Note: the PDK is modified. The flow below ran on ASAP7 with modified .lib files, in which the cells' delays, pin capacitances and power were randomly rescaled. The results are therefore not those of the original ASAP7. The other PDK files (.lef, .gds, wire RC) are unchanged.

$ cat config.mk
export PLATFORM = asap7
export DESIGN_NAME = lc3_mem_ctrl
export DESIGN_NICKNAME = d
export VERILOG_FILES = /design/src/rtl/lc3_mem_ctrl.sv
export SDC_FILE = /design/constraint.sdc
export NUM_CORES = 1
export LEC_CHECK = 0
export ABC_AREA = 1
export BUFFER_PORTS_ARGS = -buffer_cell BUFx2_ASAP7_75t_R
export CORE_MARGIN = 0.5
export CORE_UTILIZATION = 48
export CORNER = TC
export CTS_CLUSTER_SIZE = 14
export DETAILED_ROUTE_END_ITERATION = 16
export GPL_ROUTABILITY_DRIVEN = 0
export PLACE_DENSITY = 0.78
export SYNTH_ARGS = -nofsm -noshare
export SYNTH_HDL_FRONTEND = slang
export SYNTH_SLANG_ARGS = --single-unit
export TC_NLDM_LIB_FILES = /design/modified/asap7sc7p5t_AO_RVT_TT_nldm_211120.lib /design/modified/asap7sc7p5t_INVBUF_RVT_TT_nldm_220122.lib /design/modified/asap7sc7p5t_OA_RVT_TT_nldm_211120.lib /design/modified/asap7sc7p5t_SIMPLE_RVT_TT_nldm_211120.lib /design/modified/asap7sc7p5t_SEQ_RVT_TT_nldm_220123.lib
$ cat constraint.sdc
# times in ps, capacitances in fF
create_clock -name clock -period 370 [get_ports clock]
set_input_delay 0 -clock clock [delete_from_list [all_inputs] [get_ports clock]]
set_output_delay 0 -clock clock [all_outputs]
set_load 0.5 [all_outputs]
$ cat src/rtl/lc3_mem_ctrl.sv
`timescale 1ns/1ps
// LC-3 memory controller: a three-state request FSM in front of a synchronous RAM,
// with the keyboard/display registers decoded in the 0xFE00-0xFFFF window.
module lc3_mem_ctrl #(
    parameter int DATA_WIDTH = 16,
    parameter int ADDR_WIDTH = 16
) (
    input  logic                  clock,
    input  logic                  reset,
    input  logic                  req_valid,
    input  logic                  req_write,
    input  logic [15:0]           req_addr,
    input  logic [15:0]           req_wdata,
    output logic                  req_ready,
    output logic                  resp_valid,
    output logic [15:0]           resp_rdata,
    output logic                  ram_read,
    output logic                  ram_write,
    output logic [ADDR_WIDTH-1:0] ram_address,
    output logic [DATA_WIDTH-1:0] ram_in_data,
    input  logic [DATA_WIDTH-1:0] ram_out_data,
    input  logic                  kb_valid,
    input  logic [7:0]            kb_char,
    input  logic                  disp_ready,
    output logic                  disp_valid,
    output logic [7:0]            disp_char
);

    localparam logic [1:0] IDLE    = 2'd0;
    localparam logic [1:0] ACCESS  = 2'd1;
    localparam logic [1:0] CAPTURE = 2'd2;

    localparam logic [15:0] KBSR_ADDR = 16'hFE00;
    localparam logic [15:0] KBDR_ADDR = 16'hFE02;
    localparam logic [15:0] DSR_ADDR  = 16'hFE04;
    localparam logic [15:0] DDR_ADDR  = 16'hFE06;

    logic [1:0]  state;
    logic [15:0] lat_addr;
    logic        lat_write;
    logic [7:0]  lat_char;
    logic        kb_full;
    logic [7:0]  kb_data;

    logic        accept;
    logic        in_access;
    logic        in_capture;
    logic        kbdr_read;
    logic        ddr_write;
    logic        kb_load;
    logic [15:0] rd_value;

    function automatic logic is_mmio(input logic [15:0] addr);
        return addr[15:9] == 7'h7F;
    endfunction

    assign req_ready  = !reset && (state == IDLE);
    assign accept     = req_valid && req_ready;
    assign in_access  = (state == ACCESS);
    assign in_capture = (state == CAPTURE);

    // Strobes are gated by reset so a write caught mid-ACCESS never commits.
    assign ram_read  = !reset && in_access && !is_mmio(lat_addr) && !lat_write;
    assign ram_write = !reset && in_access && !is_mmio(lat_addr) && lat_write;

    assign kbdr_read = in_capture && !lat_write && (lat_addr == KBDR_ADDR);
    assign ddr_write = in_capture && lat_write && (lat_addr == DDR_ADDR);
    assign kb_load   = kb_valid && (!kb_full || kbdr_read);

    always_comb begin
        rd_value = 16'h0000;
        if (!is_mmio(lat_addr)) begin
            rd_value = 16'(ram_out_data);
        end else begin
            case (lat_addr)
                KBSR_ADDR: rd_value = {kb_full, 15'b0};
                KBDR_ADDR: rd_value = {8'h00, kb_data};
                DSR_ADDR:  rd_value = {disp_ready, 15'b0};
                default:   rd_value = 16'h0000;
            endcase
        end
    end

    always_ff @(posedge clock) begin
        if (reset) begin
            state <= IDLE;
        end else begin
            case (state)
                IDLE:    if (accept) state <= ACCESS;
                ACCESS:  state <= CAPTURE;
                CAPTURE: state <= IDLE;
                default: state <= IDLE;
            endcase
        end
    end

    always_ff @(posedge clock) begin
        if (accept) begin
            lat_addr  <= req_addr;
            lat_write <= req_write;
            lat_char  <= req_wdata[7:0];
        end
    end

    // RAM address/data only move on a RAM accept, so they hold between accesses.
    always_ff @(posedge clock) begin
        if (reset) begin
            ram_address <= '0;
            ram_in_data <= '0;
        end else if (accept && !is_mmio(req_addr)) begin
            ram_address <= ADDR_WIDTH'(req_addr);
            ram_in_data <= DATA_WIDTH'(req_wdata);
        end
    end

    always_ff @(posedge clock) begin
        if (reset) begin
            resp_valid <= 1'b0;
            resp_rdata <= 16'h0000;
            disp_valid <= 1'b0;
            disp_char  <= 8'h00;
        end else begin
            resp_valid <= in_capture;
            disp_valid <= ddr_write && disp_ready;
            if (in_capture && !lat_write) resp_rdata <= rd_value;
            if (ddr_write && disp_ready) disp_char <= lat_char;
        end
    end

    // A KBDR read frees the slot at its capture edge, so a coincident key is kept.
    always_ff @(posedge clock) begin
        if (reset) begin
            kb_full <= 1'b0;
            kb_data <= 8'h00;
        end else if (kb_load) begin
            kb_full <= 1'b1;
            kb_data <= kb_char;
        end else if (kbdr_read) begin
            kb_full <= 1'b0;
        end
    end

endmodule
$ cat asap7_excerpts/config.mk
# Excerpt of asap7/config.mk
# The design's config.mk overrides what is set with ?=.
export DONT_USE_CELLS          = *x1p*_ASAP7* *xp*_ASAP7*
export DONT_USE_CELLS          += SDF* ICG*
export MIN_ROUTING_LAYER       ?= M2
export MIN_CLK_ROUTING_LAYER   ?= M4
export MAX_ROUTING_LAYER       ?= M7
$ cat asap7_excerpts/tech.lef
# Excerpt of asap7/lef/asap7_tech_1x_201209.lef
LAYER M2
  TYPE ROUTING ;
  DIRECTION HORIZONTAL ;
  WIDTH 0.018 ;
  PITCH 0.045 0.036 ;
END M2
LAYER M3
  TYPE ROUTING ;
  DIRECTION VERTICAL ;
  PITCH 0.036 ;
  WIDTH 0.018 ;
END M3
LAYER M4
  TYPE ROUTING ;
  DIRECTION HORIZONTAL ;
  PITCH 0.048 ;
  WIDTH 0.024 ;
END M4
LAYER M5
  TYPE ROUTING ;
  DIRECTION VERTICAL ;
  PITCH 0.048 ;
  WIDTH 0.024 ;
END M5
LAYER M6
  TYPE ROUTING ;
  DIRECTION HORIZONTAL ;
  PITCH 0.064 ;
  WIDTH 0.032 ;
END M6
LAYER M7
  TYPE ROUTING ;
  DIRECTION VERTICAL ;
  PITCH 0.064 ;
  WIDTH 0.032 ;
  TYPE ROUTING ;
  DIRECTION VERTICAL ;
END M7
# Excerpt of asap7/lef/asap7sc7p5t_28_R_1x_220121a.lef
SITE asap7sc7p5t
  CLASS CORE ;
  SIZE 0.054 BY 0.270 ;
END asap7sc7p5t
$ cat asap7_excerpts/setRC.tcl
# Excerpt of asap7/setRC.tcl
# Resistance in kohm and capacitance in fF, per um of wire. Final timing uses extracted values instead.
set_layer_rc -layer M2 -resistance 4.62311E-02 -capacitance 1.84542E-01
set_layer_rc -layer M3 -resistance 3.63251E-02 -capacitance 1.53955E-01
set_layer_rc -layer M4 -resistance 2.03083E-02 -capacitance 1.89434E-01
set_layer_rc -layer M5 -resistance 1.93005E-02 -capacitance 1.71593E-01
set_layer_rc -layer M6 -resistance 1.18619E-02 -capacitance 1.76146E-01
set_layer_rc -layer M7 -resistance 1.25311E-02 -capacitance 1.47030E-01
set_wire_rc -signal -resistance 3.23151E-02 -capacitance 1.73323E-01
set_wire_rc -clock -resistance 5.13971E-02 -capacitance 1.44549E-01
$ cat asap7_excerpts/modified/cells.lib
/* Modified .lib (not the original ASAP7 values) */
/* An excerpt, not the whole library; the values are the modified ones that the flow read. It holds,
   for a selection of cell families, the type with the most instances after synthesis of run 1. Some
   cells of the worst setup path after synthesis of run 1 are included. Some of that path's arcs
   have their delay table, with only the index points near the path's slews and loads. Of an arc's
   conditions, only those that set its delay on the path are kept. Further tables are examples, with
   their first few index points only. All files have the units and conditions of the first. Other
   cells, attributes and tables are omitted. */
/* /design/modified/asap7sc7p5t_AO_RVT_TT_nldm_211120.lib (modified) */
library (asap7sc7p5t_AO_RVT_TT_nldm_211120) {
  delay_model : table_lookup;
  capacitive_load_unit (1,ff);
  leakage_power_unit : "1pW";
  time_unit : "1ps";
  voltage_unit : "1V";
  nom_voltage : 0.7;
  lu_table_template (delay_template_7x7_x1) {
    variable_1 : input_net_transition;
    variable_2 : total_output_net_capacitance;
  }
  power_lut_template (power_template_7x7_x1) {
    variable_1 : input_transition_time;
    variable_2 : total_output_net_capacitance;
  }
  cell (AO21x1_ASAP7_75t_R) {
    area : 0.08748;
    leakage_power () {
      value : 94.6397;
    }
    pin (Y) {
      direction : output;
      function : "(A1 * A2) + (B)";
      timing () {
        related_pin : "B";
        timing_sense : positive_unate;
        timing_type : combinational;
        when : "(!A1 * A2)";
        cell_fall (delay_template_7x7_x1) {
          index_1 ("20, 40, 80");
          index_2 ("0.72, 1.44, 2.88");
          values ( \
            "27.8177, 31.2429, 37.2005", \
            "32.7041, 36.2449, 42.2993", \
            "39.7184, 43.4233, 49.6678" \
          );
        }
      }
      internal_power () {
        related_pin : "B";
        when : "(!A1 * !A2)";
        rise_power (power_template_7x7_x1) {
          index_1 ("5, 10");
          index_2 ("0.72, 1.44, 2.88");
          values ( \
            "0.107136, 0.111434, 0.114952", \
            "0.102727, 0.106781, 0.110429" \
          );
        }
      }
    }
    pin (A1) {
      direction : input;
      capacitance : 0.628308;
    }
    pin (A2) {
      direction : input;
      capacitance : 0.644123;
    }
    pin (B) {
      direction : input;
      capacitance : 0.644933;
    }
  }
}
/* /design/modified/asap7sc7p5t_INVBUF_RVT_TT_nldm_220122.lib (modified) */
library (asap7sc7p5t_INVBUF_RVT_TT_nldm_211120) {
  lu_table_template (delay_template_7x7_x1) {
    variable_1 : input_net_transition;
    variable_2 : total_output_net_capacitance;
  }
  cell (BUFx2_ASAP7_75t_R) {
    area : 0.0729;
    leakage_power () {
      value : 113.234;
    }
    pin (Y) {
      direction : output;
      function : "A";
      timing () {
        related_pin : "A";
        timing_sense : positive_unate;
        timing_type : combinational;
        cell_fall (delay_template_7x7_x1) {
          index_1 ("40, 80");
          index_2 ("5.76, 11.52");
          values ( \
            "73.1538, 91.5202", \
            "90.9105, 109.475" \
          );
        }
      }
    }
    pin (A) {
      direction : input;
      capacitance : 0.448794;
    }
  }
  cell (INVx1_ASAP7_75t_R) {
    area : 0.04374;
    leakage_power () {
      value : 73.6687;
    }
    pin (Y) {
      direction : output;
      function : "!A";
      timing () {
        related_pin : "A";
        timing_sense : negative_unate;
        timing_type : combinational;
        cell_rise (delay_template_7x7_x1) {
          index_1 ("40, 80");
          index_2 ("0.72, 1.44, 2.88");
          values ( \
            "26.0452, 34.3597, 46.8719", \
            "34.9991, 46.6847, 64.3096" \
          );
        }
      }
    }
    pin (A) {
      direction : input;
      capacitance : 0.626127;
    }
  }
}
/* /design/modified/asap7sc7p5t_OA_RVT_TT_nldm_211120.lib (modified) */
library (asap7sc7p5t_OA_RVT_TT_nldm_211120) {
  lu_table_template (delay_template_7x7_x1) {
    variable_1 : input_net_transition;
    variable_2 : total_output_net_capacitance;
  }
  power_lut_template (power_template_7x7_x1) {
    variable_1 : input_transition_time;
    variable_2 : total_output_net_capacitance;
  }
  cell (OA211x2_ASAP7_75t_R) {
    area : 0.11664;
    pin (Y) {
      direction : output;
      function : "(A1 * B * C) + (A2 * B * C)";
      timing () {
        related_pin : "B";
        timing_sense : positive_unate;
        timing_type : combinational;
        when : "(A1 * A2 * C)";
        cell_fall (delay_template_7x7_x1) {
          index_1 ("10, 20, 40");
          index_2 ("1.44, 2.88");
          values ( \
            "41.9924, 46.601", \
            "45.7548, 50.3413", \
            "54.4097, 58.9355" \
          );
        }
      }
    }
    pin (A1) {
      direction : input;
      capacitance : 0.566187;
    }
    pin (A2) {
      direction : input;
      capacitance : 0.599613;
    }
    pin (B) {
      direction : input;
      capacitance : 0.456822;
    }
    pin (C) {
      direction : input;
      capacitance : 0.469167;
    }
  }
  cell (OA21x2_ASAP7_75t_R) {
    area : 0.10206;
    leakage_power () {
      value : 202.717;
    }
    pin (Y) {
      direction : output;
      function : "(A1 * B) + (A2 * B)";
      internal_power () {
        related_pin : "B";
        when : "(!A1 * A2)";
        rise_power (power_template_7x7_x1) {
          index_1 ("5, 10, 20");
          index_2 ("1.44, 2.88");
          values ( \
            "0.254015, 0.26629", \
            "0.2486, 0.260505", \
            "0.24248, 0.247992" \
          );
        }
      }
    }
    pin (A1) {
      direction : input;
      capacitance : 0.643433;
    }
    pin (A2) {
      direction : input;
      capacitance : 0.678474;
    }
    pin (B) {
      direction : input;
      capacitance : 0.664279;
    }
  }
}
/* /design/modified/asap7sc7p5t_SIMPLE_RVT_TT_nldm_211120.lib (modified) */
library (asap7sc7p5t_SIMPLE_RVT_TT_nldm_211120) {
  lu_table_template (delay_template_7x7_x1) {
    variable_1 : input_net_transition;
    variable_2 : total_output_net_capacitance;
  }
  cell (AND3x1_ASAP7_75t_R) {
    area : 0.08748;
    leakage_power () {
      value : 76.5776;
    }
    pin (Y) {
      direction : output;
      function : "(A * B * C)";
      timing () {
        related_pin : "A";
        timing_sense : positive_unate;
        timing_type : combinational;
        cell_rise (delay_template_7x7_x1) {
          index_1 ("40, 80");
          index_2 ("0.72, 1.44, 2.88");
          values ( \
            "35.2693, 39.637, 47.0916", \
            "42.7808, 47.1572, 54.6729" \
          );
        }
      }
    }
    pin (A) {
      direction : input;
      capacitance : 0.55437;
    }
    pin (B) {
      direction : input;
      capacitance : 0.519834;
    }
    pin (C) {
      direction : input;
      capacitance : 0.519153;
    }
  }
  cell (NAND3x1_ASAP7_75t_R) {
    area : 0.16038;
    leakage_power () {
      value : 129.854;
    }
    pin (Y) {
      direction : output;
      function : "(!A) + (!B) + (!C)";
      timing () {
        related_pin : "A";
        timing_sense : negative_unate;
        timing_type : combinational;
        cell_rise (delay_template_7x7_x1) {
          index_1 ("5, 10");
          index_2 ("0.72, 1.44, 2.88");
          values ( \
            "14.2879, 18.9806, 27.7318", \
            "16.6967, 21.4163, 30.1913" \
          );
        }
      }
    }
    pin (A) {
      direction : input;
      capacitance : 1.38413;
    }
    pin (B) {
      direction : input;
      capacitance : 1.34855;
    }
    pin (C) {
      direction : input;
      capacitance : 1.29256;
    }
  }
  cell (NOR2x1_ASAP7_75t_R) {
    area : 0.08748;
    leakage_power () {
      value : 56.6233;
    }
    pin (Y) {
      direction : output;
      function : "(!A * !B)";
      timing () {
        related_pin : "A";
        timing_sense : negative_unate;
        timing_type : combinational;
        cell_rise (delay_template_7x7_x1) {
          index_1 ("5, 10");
          index_2 ("0.72, 1.44, 2.88");
          values ( \
            "17.3778, 22.6311, 32.9801", \
            "20.1931, 25.4879, 35.8907" \
          );
        }
      }
    }
    pin (A) {
      direction : input;
      capacitance : 0.881197;
    }
    pin (B) {
      direction : input;
      capacitance : 0.895118;
    }
  }
  cell (OR2x2_ASAP7_75t_R) {
    area : 0.08748;
    leakage_power () {
      value : 219.272;
    }
    pin (Y) {
      direction : output;
      function : "(A) + (B)";
      timing () {
        related_pin : "A";
        timing_sense : positive_unate;
        timing_type : combinational;
        cell_rise (delay_template_7x7_x1) {
          index_1 ("5, 10");
          index_2 ("1.44, 2.88, 5.76");
          values ( \
            "35.885, 42.4284, 54.1336", \
            "39.3066, 45.8809, 57.5916" \
          );
        }
      }
    }
    pin (A) {
      direction : input;
      capacitance : 0.385105;
    }
    pin (B) {
      direction : input;
      capacitance : 0.395781;
    }
  }
}
/* /design/modified/asap7sc7p5t_SEQ_RVT_TT_nldm_220123.lib (modified) */
library (asap7sc7p5t_SEQ_RVT_TT_nldm_220123) {
  lu_table_template (delay_template_7x7) {
    variable_1 : input_net_transition;
    variable_2 : total_output_net_capacitance;
  }
  power_lut_template (passive_power_template_7x1) {
    variable_1 : input_transition_time;
  }
  cell (DFFHQNx1_ASAP7_75t_R) {
    area : 0.2916;
    leakage_power () {
      value : 199.871;
    }
    pin (QN) {
      direction : output;
      function : "IQN";
      timing () {
        related_pin : "CLK";
        timing_sense : non_unate;
        timing_type : rising_edge;
        cell_fall (delay_template_7x7) {
          index_1 ("5, 10, 20");
          index_2 ("1.44, 2.88, 5.76");
          values ( \
            "84.5506, 98.438, 119.19", \
            "87.4521, 101.341, 122.093", \
            "92.9178, 106.804, 127.561" \
          );
        }
      }
    }
    pin (CLK) {
      direction : input;
      capacitance : 0.512715;
      internal_power () {
        when : "(!D * !QN)";
        fall_power (passive_power_template_7x1) {
          index_1 ("5, 10");
          values ( \
            "1.04438, 1.03814" \
          );
        }
      }
    }
    pin (D) {
      direction : input;
      capacitance : 0.603528;
    }
    ff (IQN,IQNN) {
      clocked_on : "CLK";
      next_state : "!D";
    }
  }
}
(results with the modified .lib)
; ---- The excerpt's cells in the synthesized netlist of run 1
[synth_cells_by_type]
columns = lib_cell, count, area_um2
row1 = DFFHQNx1, 94, 27.410
row2 = OA21x2, 90, 9.185
row3 = INVx1, 78, 3.412
row4 = AO21x1, 49, 4.287
row5 = AND3x1, 22, 1.925
row6 = NOR2x1, 21, 1.837
row7 = BUFx2, 17, 1.239
row8 = NAND3x1, 8, 1.283
row9 = OA211x2, 7, 0.816
row10 = OR2x2, 1, 0.087
row11 = other types (13), 55, 6.065
row12 = total, 442, 57.547

; ---- Slew, load and delay along the worst setup path after synthesis of run 1
; No wires, ideal clock.
[synth_path_start]
path_kind = register -> register
launch_clock_arrival_ps = 0.0
[synth_arcs]
columns = lib_cell, arc, edge_in_out, input_transition_ps, fanout, load_fF, cell_delay_ps
row1 = DFFHQNx1, CLK to QN, rise to fall, 0.0, 3, 1.57, 82.9
row2 = INVx1, A to Y, fall to rise, 43.2, 3, 1.63, 37.0
row3 = AND3x1, A to Y, rise to rise, 42.5, 1, 0.45, 34.1
row4 = BUFx2, A to Y, rise to rise, 13.0, 9, 6.61, 58.7
row5 = INVx2, A to Y, rise to fall, 61.6, 7, 4.32, 40.7
row6 = BUFx2, A to Y, fall to fall, 46.0, 10, 6.45, 78.0
row7 = AO21x1, B to Y, fall to fall, 50.4, 1, 0.45, 33.2
row8 = OA211x2, B to Y, fall to fall, 10.8, 1, 0.60, 39.6
[synth_path_end]
arrival_ps = 404.3
t_required_ps = 357.8
slack_ps = -46.4

(results with the modified .lib)
==> results of run 1 <==
[report_power, final]
group	internal (mW)	leakage (nW)	switching, mW
combinational	0.144	54.9	0.0644
clock	0.235	3.04	0.105
sequential	0.611	18.4	0.0151
[Yosys cell counts, drive strengths merged]
library cell / count
AND2: 18
OA21: 90
NOR2: 21
NAND2: 1
AOI21: 17
OR2: 1
AND3: 22
NAND3: 8
INV: 82
BUF: 27
OA211: 7
AO31: 1
OAI21: 1
AO21: 49
DFFHQN: 94
AND4: 3
[logic make-up after synthesis]
group                  Yosys count
buffers and inverters          109
and+or+nand+nor                 74
AOI/OAI and AO/OA              165
DFF                             94
[flip-flops by register name (all words and copies together) (netlist names)]
register,count
disp_char,8
disp_valid,1
kb_data,8
kb_full,1
lat_addr,16
lat_char,8
lat_write,1
ram_address,16
ram_in_data,16
resp_rdata,16
resp_valid,1
state,2
[worst max-delay path by stage]
stage	start	to	slack (ps)	depth (start not counted)
after floorplan	state[0]	ram_address[7]	-36	8
after global placement	state[1]	resp_rdata[8]	-3	6
after detailed placement	state[1]	ram_address[1]	-5	7
after CTS	lat_addr[10]	ram_write	-35	5
after global routing	lat_addr[9]	ram_write	-52	5
final	lat_addr[9]	ram_write	-33	5
[layout make-up]
class / instances / area [µm²] / area share [%]
timing repair buffer: 352 / 26.5 / 30.4
sequential: 94 / 27.4 / 31.5
tap: 80 / 2.33 / 2.68
inverter: 82 / 3.83 / 4.40
multi-input combinational: 241 / 24.5 / 28.1
clock buffer: 15 / 2.49 / 2.86
clock inverter: 1 / 0.0729 / 0.0837
[tightest hold or removal path: cells and delay by family]
family / cells / cell delay, ps
buffers and inverters: 4 / 137
AOI/OAI and AO/OA: 1 / 13
and+or+nand+nor: 1 / 27
[routing by layer]
layer  routed length (µm)  up-vias  GRT usage [%]
M7                      0        -              0
M3                    773      352           24.6
M1                      -     2111              -
M4                    138       76           3.43
M2                    494     2705           23.8
M6                      0        0              0
M5                     48        0           3.62
[what timing repair did]
item                                    CTS  global route
gates cloned                              3             0
endpoints found under the setup margin   50            52
pin swaps                                17             6
setup buffers                             8             0
hold buffers                            132            78
gates resized for setup                  17             5
endpoints found under the hold margin    93            76
==> impl_metrics.env, run 1 <==
export IMPL_slowest_stage="DFFHQNx1"
export IMPL_synth_adder_area_share_pct=0
export IMPL_min_from="kb_char[0]"
export IMPL_first_pass_iters=4
export IMPL_drcViolationCount=0
export IMPL_synth_seq_area_share_pct=47.6
export IMPL_relSlewSlack_pct=50.0
export IMPL_synth_largest_area_cell="DFFHQNx1"
export IMPL_final_instance_count_excl_fill=865
export IMPL_clock_sinks=94
export IMPL_cts_made_buffers=9
export IMPL_fin_crit_ps=403
export IMPL_drt_initial_drc_count=74
export IMPL_drt_total_wl_um=1460
export IMPL_worst_slew_pin_slew_ps=160
export IMPL_startpoint_type="flip-flop"
export IMPL_ant_nets=0
export IMPL_viasPerCell=6.06
export IMPL_final_hold_viol_count=0
export IMPL_rsz0062_at_grt="true"
export IMPL_yosysWarnings=1
export IMPL_grt_pass1_wl_um=2070
export IMPL_cts_max_level=3
export IMPL_period_share_pct=109
export IMPL_hold_depth=6
export IMPL_holdWs_ps=9.05
export IMPL_crit_required_ps=370
export IMPL_grt_overflow=0
export IMPL_critPathMaxFanout=4
export IMPL_globalRouteTotalUtil_pct=11.4
export IMPL_synth_compound_area_share_pct=28.9
export IMPL_synthTopCellsByArea="DFFHQNx1 48%, OA21x2 16%, AO21x1 7.4%"
export IMPL_synth_seq_cells=94
export IMPL_start_util_pct=48.8
export IMPL_reg2reg_depth=6
export IMPL_post_route_util_pct=73.9
export IMPL_cap_violations=0
export IMPL_fp_dieW_um=11.9
export IMPL_grt_pass1_vias=4702
export IMPL_num_rows=40
export IMPL_crit_family="simple AND/OR/NAND/NOR gates"
export IMPL_critical_path_class="flip-flop to output pin"
export IMPL_outcome="finished, violations left"
export IMPL_arrival_ps=403
export IMPL_fin_ws_ps=-33.0
export IMPL_hp_class="primary input to flip-flop"
export IMPL_final_cell_mix="330 x BUFx2, 94 x DFFHQNx1, 90 x OA21x2"
export IMPL_yosysTopAreaCellShare_pct=47.6
export IMPL_die_y_um=11.9
export IMPL_wl_per_cell_um=1.68
export IMPL_synth_area_per_cell_um2=0.130
export IMPL_p_leak_nw=76.3
export IMPL_fill_cells=509
export IMPL_r2r_start="state[0]"
export IMPL_area_growth_pct=51.3
export IMPL_path_clk_slew_ps=53
export IMPL_synth_fp_nets=504
export IMPL_ir_worst_vdd_mv=10.2
export IMPL_path_cells="NOR2x1, AND2x2, NAND2x2, AND3x1, BUFx3"
export IMPL_failed_checks="negative setup slack"
export IMPL_port_buffers=122
export IMPL_cts_tree="done"
export IMPL_dp_cells=629
export IMPL_fin_area_um2=87.1
export IMPL_placed_cell_area_um2=67.5
export IMPL_synth_xor_area_share_pct=0
export IMPL_setup_viol=34
export IMPL_ios=123
export IMPL_clock_skew_ps=9.67
export IMPL_power_total_mw=1.18
export IMPL_netlist_area_um2=57.5
export IMPL_maxSlewViolCount=0
export IMPL_fmax_ghz=2.48
export IMPL_crit_buf_inv=1
export IMPL_mostFrequentLayoutCell="BUFx2"
export IMPL_cts_buffer_depth=2
export IMPL_clk_latency_ps=134
export IMPL_fin_tns_setup_ps=-261
export IMPL_power_density_nw_per_um2=13500
export IMPL_r2r_slack_ps=-12
export IMPL_cts_root_buffer="BUFx4"
export IMPL_vias=5244
export IMPL_slowest_delay_ps=109
export IMPL_yosys_area_share_simple_pct=12.3
export IMPL_reg2reg_to="resp_rdata[5]"
export IMPL_die_area_um2=143
export IMPL_endpoint_kind="output pin"
export IMPL_pre_cts_ws_ps=-5.47
export IMPL_netlist_instances=442
export IMPL_min_to="kb_data[0]"
export IMPL_synth_comb_area_leader="compound AO/OA/AOI/OAI gates"
export IMPL_hpwl_um=775
export IMPL_drive_gt1_share_pct=63.2
export IMPL_core_um2=118
export IMPL_synth_distinct_cells=23
export IMPL_grt_max_degree=54
export IMPL_diodes=0
export IMPL_nNetsFinal=842
No activity file was read; power rests on OpenSTA's default activity.
==> inputs of run 2 (changes only) <==
==> constraint.sdc (replaced) <==
# times in ps, capacitances in fF
create_clock -name clock -period 370 [get_ports clock]
set_input_delay 55.5 -clock clock [delete_from_list [all_inputs] [get_ports clock]]
set_output_delay 55.5 -clock clock [all_outputs]
set_load 0.5 [all_outputs]
(results with the modified .lib)
==> impl_metrics.env, run 2 (synthesis gave the netlist of run 1 again) <==
export IMPL_outcome="finished, violations left"
export IMPL_failed_checks="negative setup slack"
export IMPL_fmax_ghz=2.17
export IMPL_ant_nets=0
export IMPL_die_y_um=11.9
export IMPL_clk_latency_ps=131
export IMPL_rsz0062_at_grt="true"
export IMPL_final_hold_viol_count=0
export IMPL_core_um2=118
export IMPL_r2r_slack_ps=-18
export IMPL_drt_initial_drc_count=102
export IMPL_grt_max_degree=45
export IMPL_m3_length_um=721
export IMPL_diodes=0
export IMPL_reg2reg_to="ram_in_data[9]"
export IMPL_clock_power_share_pct=23.0
export IMPL_pre_cts_ws_ps=-11.3
export IMPL_power_frac_seq_pct=57.7
export IMPL_cts_buffer_depth=2
export IMPL_cts_tree="done"
export IMPL_num_rows=40
export IMPL_cts_max_level=3
export IMPL_fin_ws_ps=-90.4
export IMPL_swShare_pct=17.3
export IMPL_ir_worst_vdd_mv=6.52
export IMPL_cap_violations=0
export IMPL_grt_pass1_wl_um=2000
export IMPL_relSlewSlack_pct=46.8
export IMPL_grt_overflow=0
export IMPL_die_area_um2=143
export IMPL_reg2reg_depth=8
export IMPL_vias=5038
export IMPL_clock_skew_ps=8.53
export IMPL_min_from="req_wdata[11]"
export IMPL_worst_slew_pin_slew_ps=170
export IMPL_mostFrequentLayoutCell="BUFx2"
export IMPL_power_density_nw_per_um2=12700
export IMPL_fill_cells=535
export IMPL_hp_class="primary input to flip-flop"
export IMPL_period_share_pct=124
export IMPL_nNetsFinal=795
export IMPL_final_cell_mix="189 x BUFx2, 104 x BUFx3, 94 x DFFHQNx1"
export IMPL_critical_path_class="flip-flop to output pin"
export IMPL_cts_root_buffer="BUFx4"
export IMPL_arrival_ps=405
export IMPL_globalRouteTotalUtil_pct=11.0
export IMPL_critPathMaxFanout=4
export IMPL_drcViolationCount=0
export IMPL_cts_made_buffers=9
export IMPL_min_to="ram_in_data[11]"
export IMPL_wl_per_cell_um=1.74
export IMPL_fin_crit_ps=460
export IMPL_drive_gt1_share_pct=66.8
export IMPL_wl_m4_um=136
export IMPL_p_sw_uw=189
export IMPL_maxSlewViolCount=0
export IMPL_start_util_pct=48.8
export IMPL_crit_required_ps=315
export IMPL_wl_m2_um=518
export IMPL_area_growth_pct=48.8
export IMPL_clock_sinks=94
export IMPL_p_leak_nw=82.4
export IMPL_first_pass_iters=4
export IMPL_post_route_util_pct=72.7
export IMPL_setup_viol=42
export IMPL_path_clk_slew_ps=57
export IMPL_internal_power_uw=901
export IMPL_hpwl_um=780
export IMPL_fp_dieW_um=11.9
export IMPL_grt_pass1_vias=4503
export IMPL_ios=123
export IMPL_drt_total_wl_um=1430
export IMPL_port_buffers=122
export IMPL_endpoint_kind="output pin"
export IMPL_viasPerCell=6.16
export IMPL_hold_depth=4
export IMPL_r2r_start="state[1]"
export IMPL_startpoint_type="flip-flop"
export IMPL_p_comb_share_pct=19.3
## run 2: worst max path at each step
stage	startpoint	end	slack (ps)
2_1_floorplan	state[0]	ram_address[7]	-36
3_3_place_gp	reset	ram_in_data[12]	-8
3_5_place_dp	reset	ram_in_data[8]	-11
4_1_cts	state[0]	ram_read	-90
5_1_grt	lat_addr[10]	ram_read	-109
6_report	lat_addr[10]	ram_read	-90
## run 2: area by class of cell
cell class	instances	area (µm²)	share of cell area, %
multi-input cells	242	24.5	28.6
clock inverters	4	0.365	0.426
clock buffers	12	1.53	1.79
repair buffers	304	24.8	29.0
inverters	82	4.69	5.48
flip-flops and latches	94	27.4	32.0
well taps	80	2.33	2.72
## run 2: worst max-delay path, stage by stage (launching register included)
cell and delay [ps]:
DFFHQNx1 110, NOR2x1 37, AND2x2 38, NAND2x2 22
AND3x1 33, BUFx3 34
## run 2: stage by stage
stage	power [mW]	area, µm²	std cells	hold slack, ps	setup TNS (ps)
3_5_place_dp	0.792	67.7	632	95.2	-323
2_1_floorplan	0.754	57.9	442	60.7	-933
4_1_cts	1.06	79.6	769	0.372	-517
5_1_grt	1.11	85.7	818	1.27	-1330
6_report	1.09	85.7	818	9.32	-706
3_3_place_gp	0.790	67.7	632	95.1	-248
## run 2: timing repair
item | 4_1_cts | 5_1_grt
resized for setup | 22 | 100
endpoints found under the setup margin | 56 | 119
pin swaps | 2 | 2
cloned | 5 | 2
endpoints found under the hold margin | 82 | 5
setup buffers | 9 | 46
hold buffers | 107 | 3
## run 2: power groups by stage
| stage | clock [mW] | combinational [mW] | sequential [mW] |
|---|---|---|---|
| 2_1_floorplan | 0 | 0.104 | 0.649 |
| 3_3_place_gp | 0 | 0.139 | 0.651 |
| 3_5_place_dp | 0 | 0.141 | 0.651 |
| 4_1_cts | 0.251 | 0.182 | 0.626 |
| 5_1_grt | 0.261 | 0.217 | 0.630 |
| 6_report | 0.251 | 0.211 | 0.628 |
## run 2: metal layers
| layer | up-vias | global-route usage (%) | part of all wire, % |
|---|---|---|---|
| M7 | - | 0 | 0 |
| M6 | 0 | 0 | 0 |
| M5 | 0 | 3.68 | 3.4 |
| M4 | 82 | 3.17 | 9.5 |
| M3 | 317 | 23.3 | 51 |
| M2 | 2621 | 23.6 | 36 |
| M1 | 2018 | - | - |
==> inputs of run 3 (changes only) <==
--- a/config.mk
+++ b/config.mk
@@ -18,3 +18,4 @@
 export SYNTH_HDL_FRONTEND = slang
 export SYNTH_SLANG_ARGS = --single-unit
 export TC_NLDM_LIB_FILES = /design/modified/asap7sc7p5t_AO_RVT_TT_nldm_211120.lib /design/modified/asap7sc7p5t_INVBUF_RVT_TT_nldm_220122.lib /design/modified/asap7sc7p5t_OA_RVT_TT_nldm_211120.lib /design/modified/asap7sc7p5t_SIMPLE_RVT_TT_nldm_211120.lib /design/modified/asap7sc7p5t_SEQ_RVT_TT_nldm_220123.lib
+export TNS_END_PERCENT = 50
==> constraint.sdc (replaced) <==
# times in ps, capacitances in fF
create_clock -name clock -period 370 [get_ports clock]
set_input_delay 55.5 -clock clock [delete_from_list [all_inputs] [get_ports clock]]
set_output_delay 55.5 -clock clock [all_outputs]
set_load 1 [all_outputs]
(results with the modified .lib)
==> impl_metrics.env, run 3 (synthesis gave the netlist of run 1 again) <==
export IMPL_internal_power_uw=947
export IMPL_drive_gt1_share_pct=66.0
export IMPL_maxSlewViolCount=0
export IMPL_clock_sinks=94
export IMPL_die_y_um=11.9
export IMPL_slowest_delay_ps=103
export IMPL_start_util_pct=48.8
export IMPL_swShare_pct=16.1
export IMPL_period_share_pct=126
export IMPL_crit_buf_inv=3
export IMPL_power_total_mw=1.13
export IMPL_power_density_nw_per_um2=13600
export IMPL_nNetsFinal=758
export IMPL_failed_checks="negative setup slack"
export IMPL_relSlewSlack_pct=47.7
export IMPL_clock_power_share_pct=27.2
export IMPL_mostFrequentLayoutCell="BUFx2"
export IMPL_ios=123
export IMPL_hp_class="primary input to flip-flop"
export IMPL_p_sw_uw=182
export IMPL_pre_cts_ws_ps=-16.3
export IMPL_grt_pass1_wl_um=1950
export IMPL_core_um2=118
export IMPL_path_cells="BUFx3, INVx2, AND3x1, AND3x1, BUFx3"
export IMPL_final_cell_mix="173 x BUFx2, 94 x DFFHQNx1, 90 x OA21x2"
export IMPL_diodes=0
export IMPL_endpoint_kind="output pin"
export IMPL_wl_per_cell_um=1.65
export IMPL_grt_max_degree=26
export IMPL_p_comb_share_pct=17.2
export IMPL_ir_worst_vdd_mv=9.07
export IMPL_drt_total_wl_um=1290
export IMPL_ant_nets=0
export IMPL_placed_cell_area_um2=68.0
export IMPL_arrival_ps=411
export IMPL_setup_viol=47
export IMPL_fmax_ghz=2.14
export IMPL_rsz0062_at_grt="true"
export IMPL_path_clk_slew_ps=54
export IMPL_cts_tree="done"
export IMPL_post_route_util_pct=70.2
export IMPL_power_frac_seq_pct=55.6
export IMPL_final_hold_viol_count=0
export IMPL_grt_overflow=0
export IMPL_cts_buffer_depth=2
export IMPL_num_rows=40
export IMPL_cts_made_buffers=9
export IMPL_cts_max_level=3
export IMPL_startpoint_type="flip-flop"
export IMPL_viasPerCell=6.14
export IMPL_clk_latency_ps=131
export IMPL_vias=4797
export IMPL_outcome="finished, violations left"
export IMPL_clock_skew_ps=8.92
export IMPL_drcViolationCount=0
export IMPL_critical_path_class="flip-flop to output pin"
export IMPL_fp_dieW_um=11.9
export IMPL_crit_family="buffers and inverters"
export IMPL_cap_violations=0
export IMPL_critPathMaxFanout=3
export IMPL_worst_slew_pin_slew_ps=167
export IMPL_slowest_stage="DFFHQNx1"
export IMPL_fin_tns_setup_ps=-1125
export IMPL_port_buffers=122
export IMPL_die_area_um2=143
export IMPL_hpwl_um=812
export IMPL_crit_required_ps=315
export IMPL_fin_ws_ps=-96.3
export IMPL_area_growth_pct=43.8
export IMPL_fin_crit_ps=466
export IMPL_first_pass_iters=4
export IMPL_grt_pass1_vias=4525
export IMPL_p_leak_nw=78.7
export IMPL_drt_initial_drc_count=94
export IMPL_globalRouteTotalUtil_pct=10.7
export IMPL_cts_root_buffer="BUFx4"
export IMPL_fin_area_um2=82.7
==> run 3: path summary, 6_finish.rpt <==
kind               start             end  slack (ps)  depth (start not counted)
max             state[0]        ram_read         -96                          5
min             kb_valid         kb_full          11                          2
max reg2reg     state[1]  ram_in_data[5]         -36                          7
min reg2reg  lat_char[0]    disp_char[0]          98                          2
==> run 3: power groups by stage <==
stage / clock (mW) / combinational (mW) / sequential [mW]
2_1_floorplan: 0 / 0.106 / 0.649
3_3_place_gp: 0 / 0.143 / 0.651
3_5_place_dp: 0 / 0.145 / 0.651
4_1_cts: 0.307 / 0.179 / 0.626
5_1_grt: 0.317 / 0.200 / 0.630
6_report: 0.307 / 0.194 / 0.628
==> run 3: final cells by class <==
class                   count  area, µm²
clock buffers              14       2.17
repair buffers            268       21.7
clock inverters             2      0.146
well taps                  80       2.33
fillers                   545       35.1
inverters                  82       4.58
multi-input cells         241       24.4
flip-flops and latches     94       27.4
==> run 3: metal layers <==
| metal | wire length, µm | track usage, % | vias up |
|---|---|---|---|
| M4 | 141 | 3.72 | 75 |
| M7 | 0 | 0 | - |
| M2 | 459 | 22.4 | 2463 |
| M5 | 44 | 3.98 | 0 |
| M6 | 0 | 0 | 0 |
| M3 | 643 | 22.3 | 316 |
| M1 | - | - | 1943 |
==> run 3: repair_timing <==
| item | 4_1_cts | 5_1_grt |
|---|---|---|
| resized for setup | 20 | 116 |
| gates cloned | 2 | 2 |
| setup buffers | 6 | 11 |
| pin swaps | 8 | 1 |
| hold endpoints to repair | 82 | 3 |
| hold buffers | 107 | 3 |
| endpoints found under the setup margin | 41 | 129 |
==> run 3: metrics by stage <==
| stage | std cells | hold WS [ps] |
|---|---|---|
| floorplan | 442 | 60.7 |
| global route | 781 | 2.54 |
| global placement | 635 | 95.2 |
| finish | 781 | 11.0 |
| detailed placement | 635 | 95.3 |
| CTS | 766 | 0.132 |
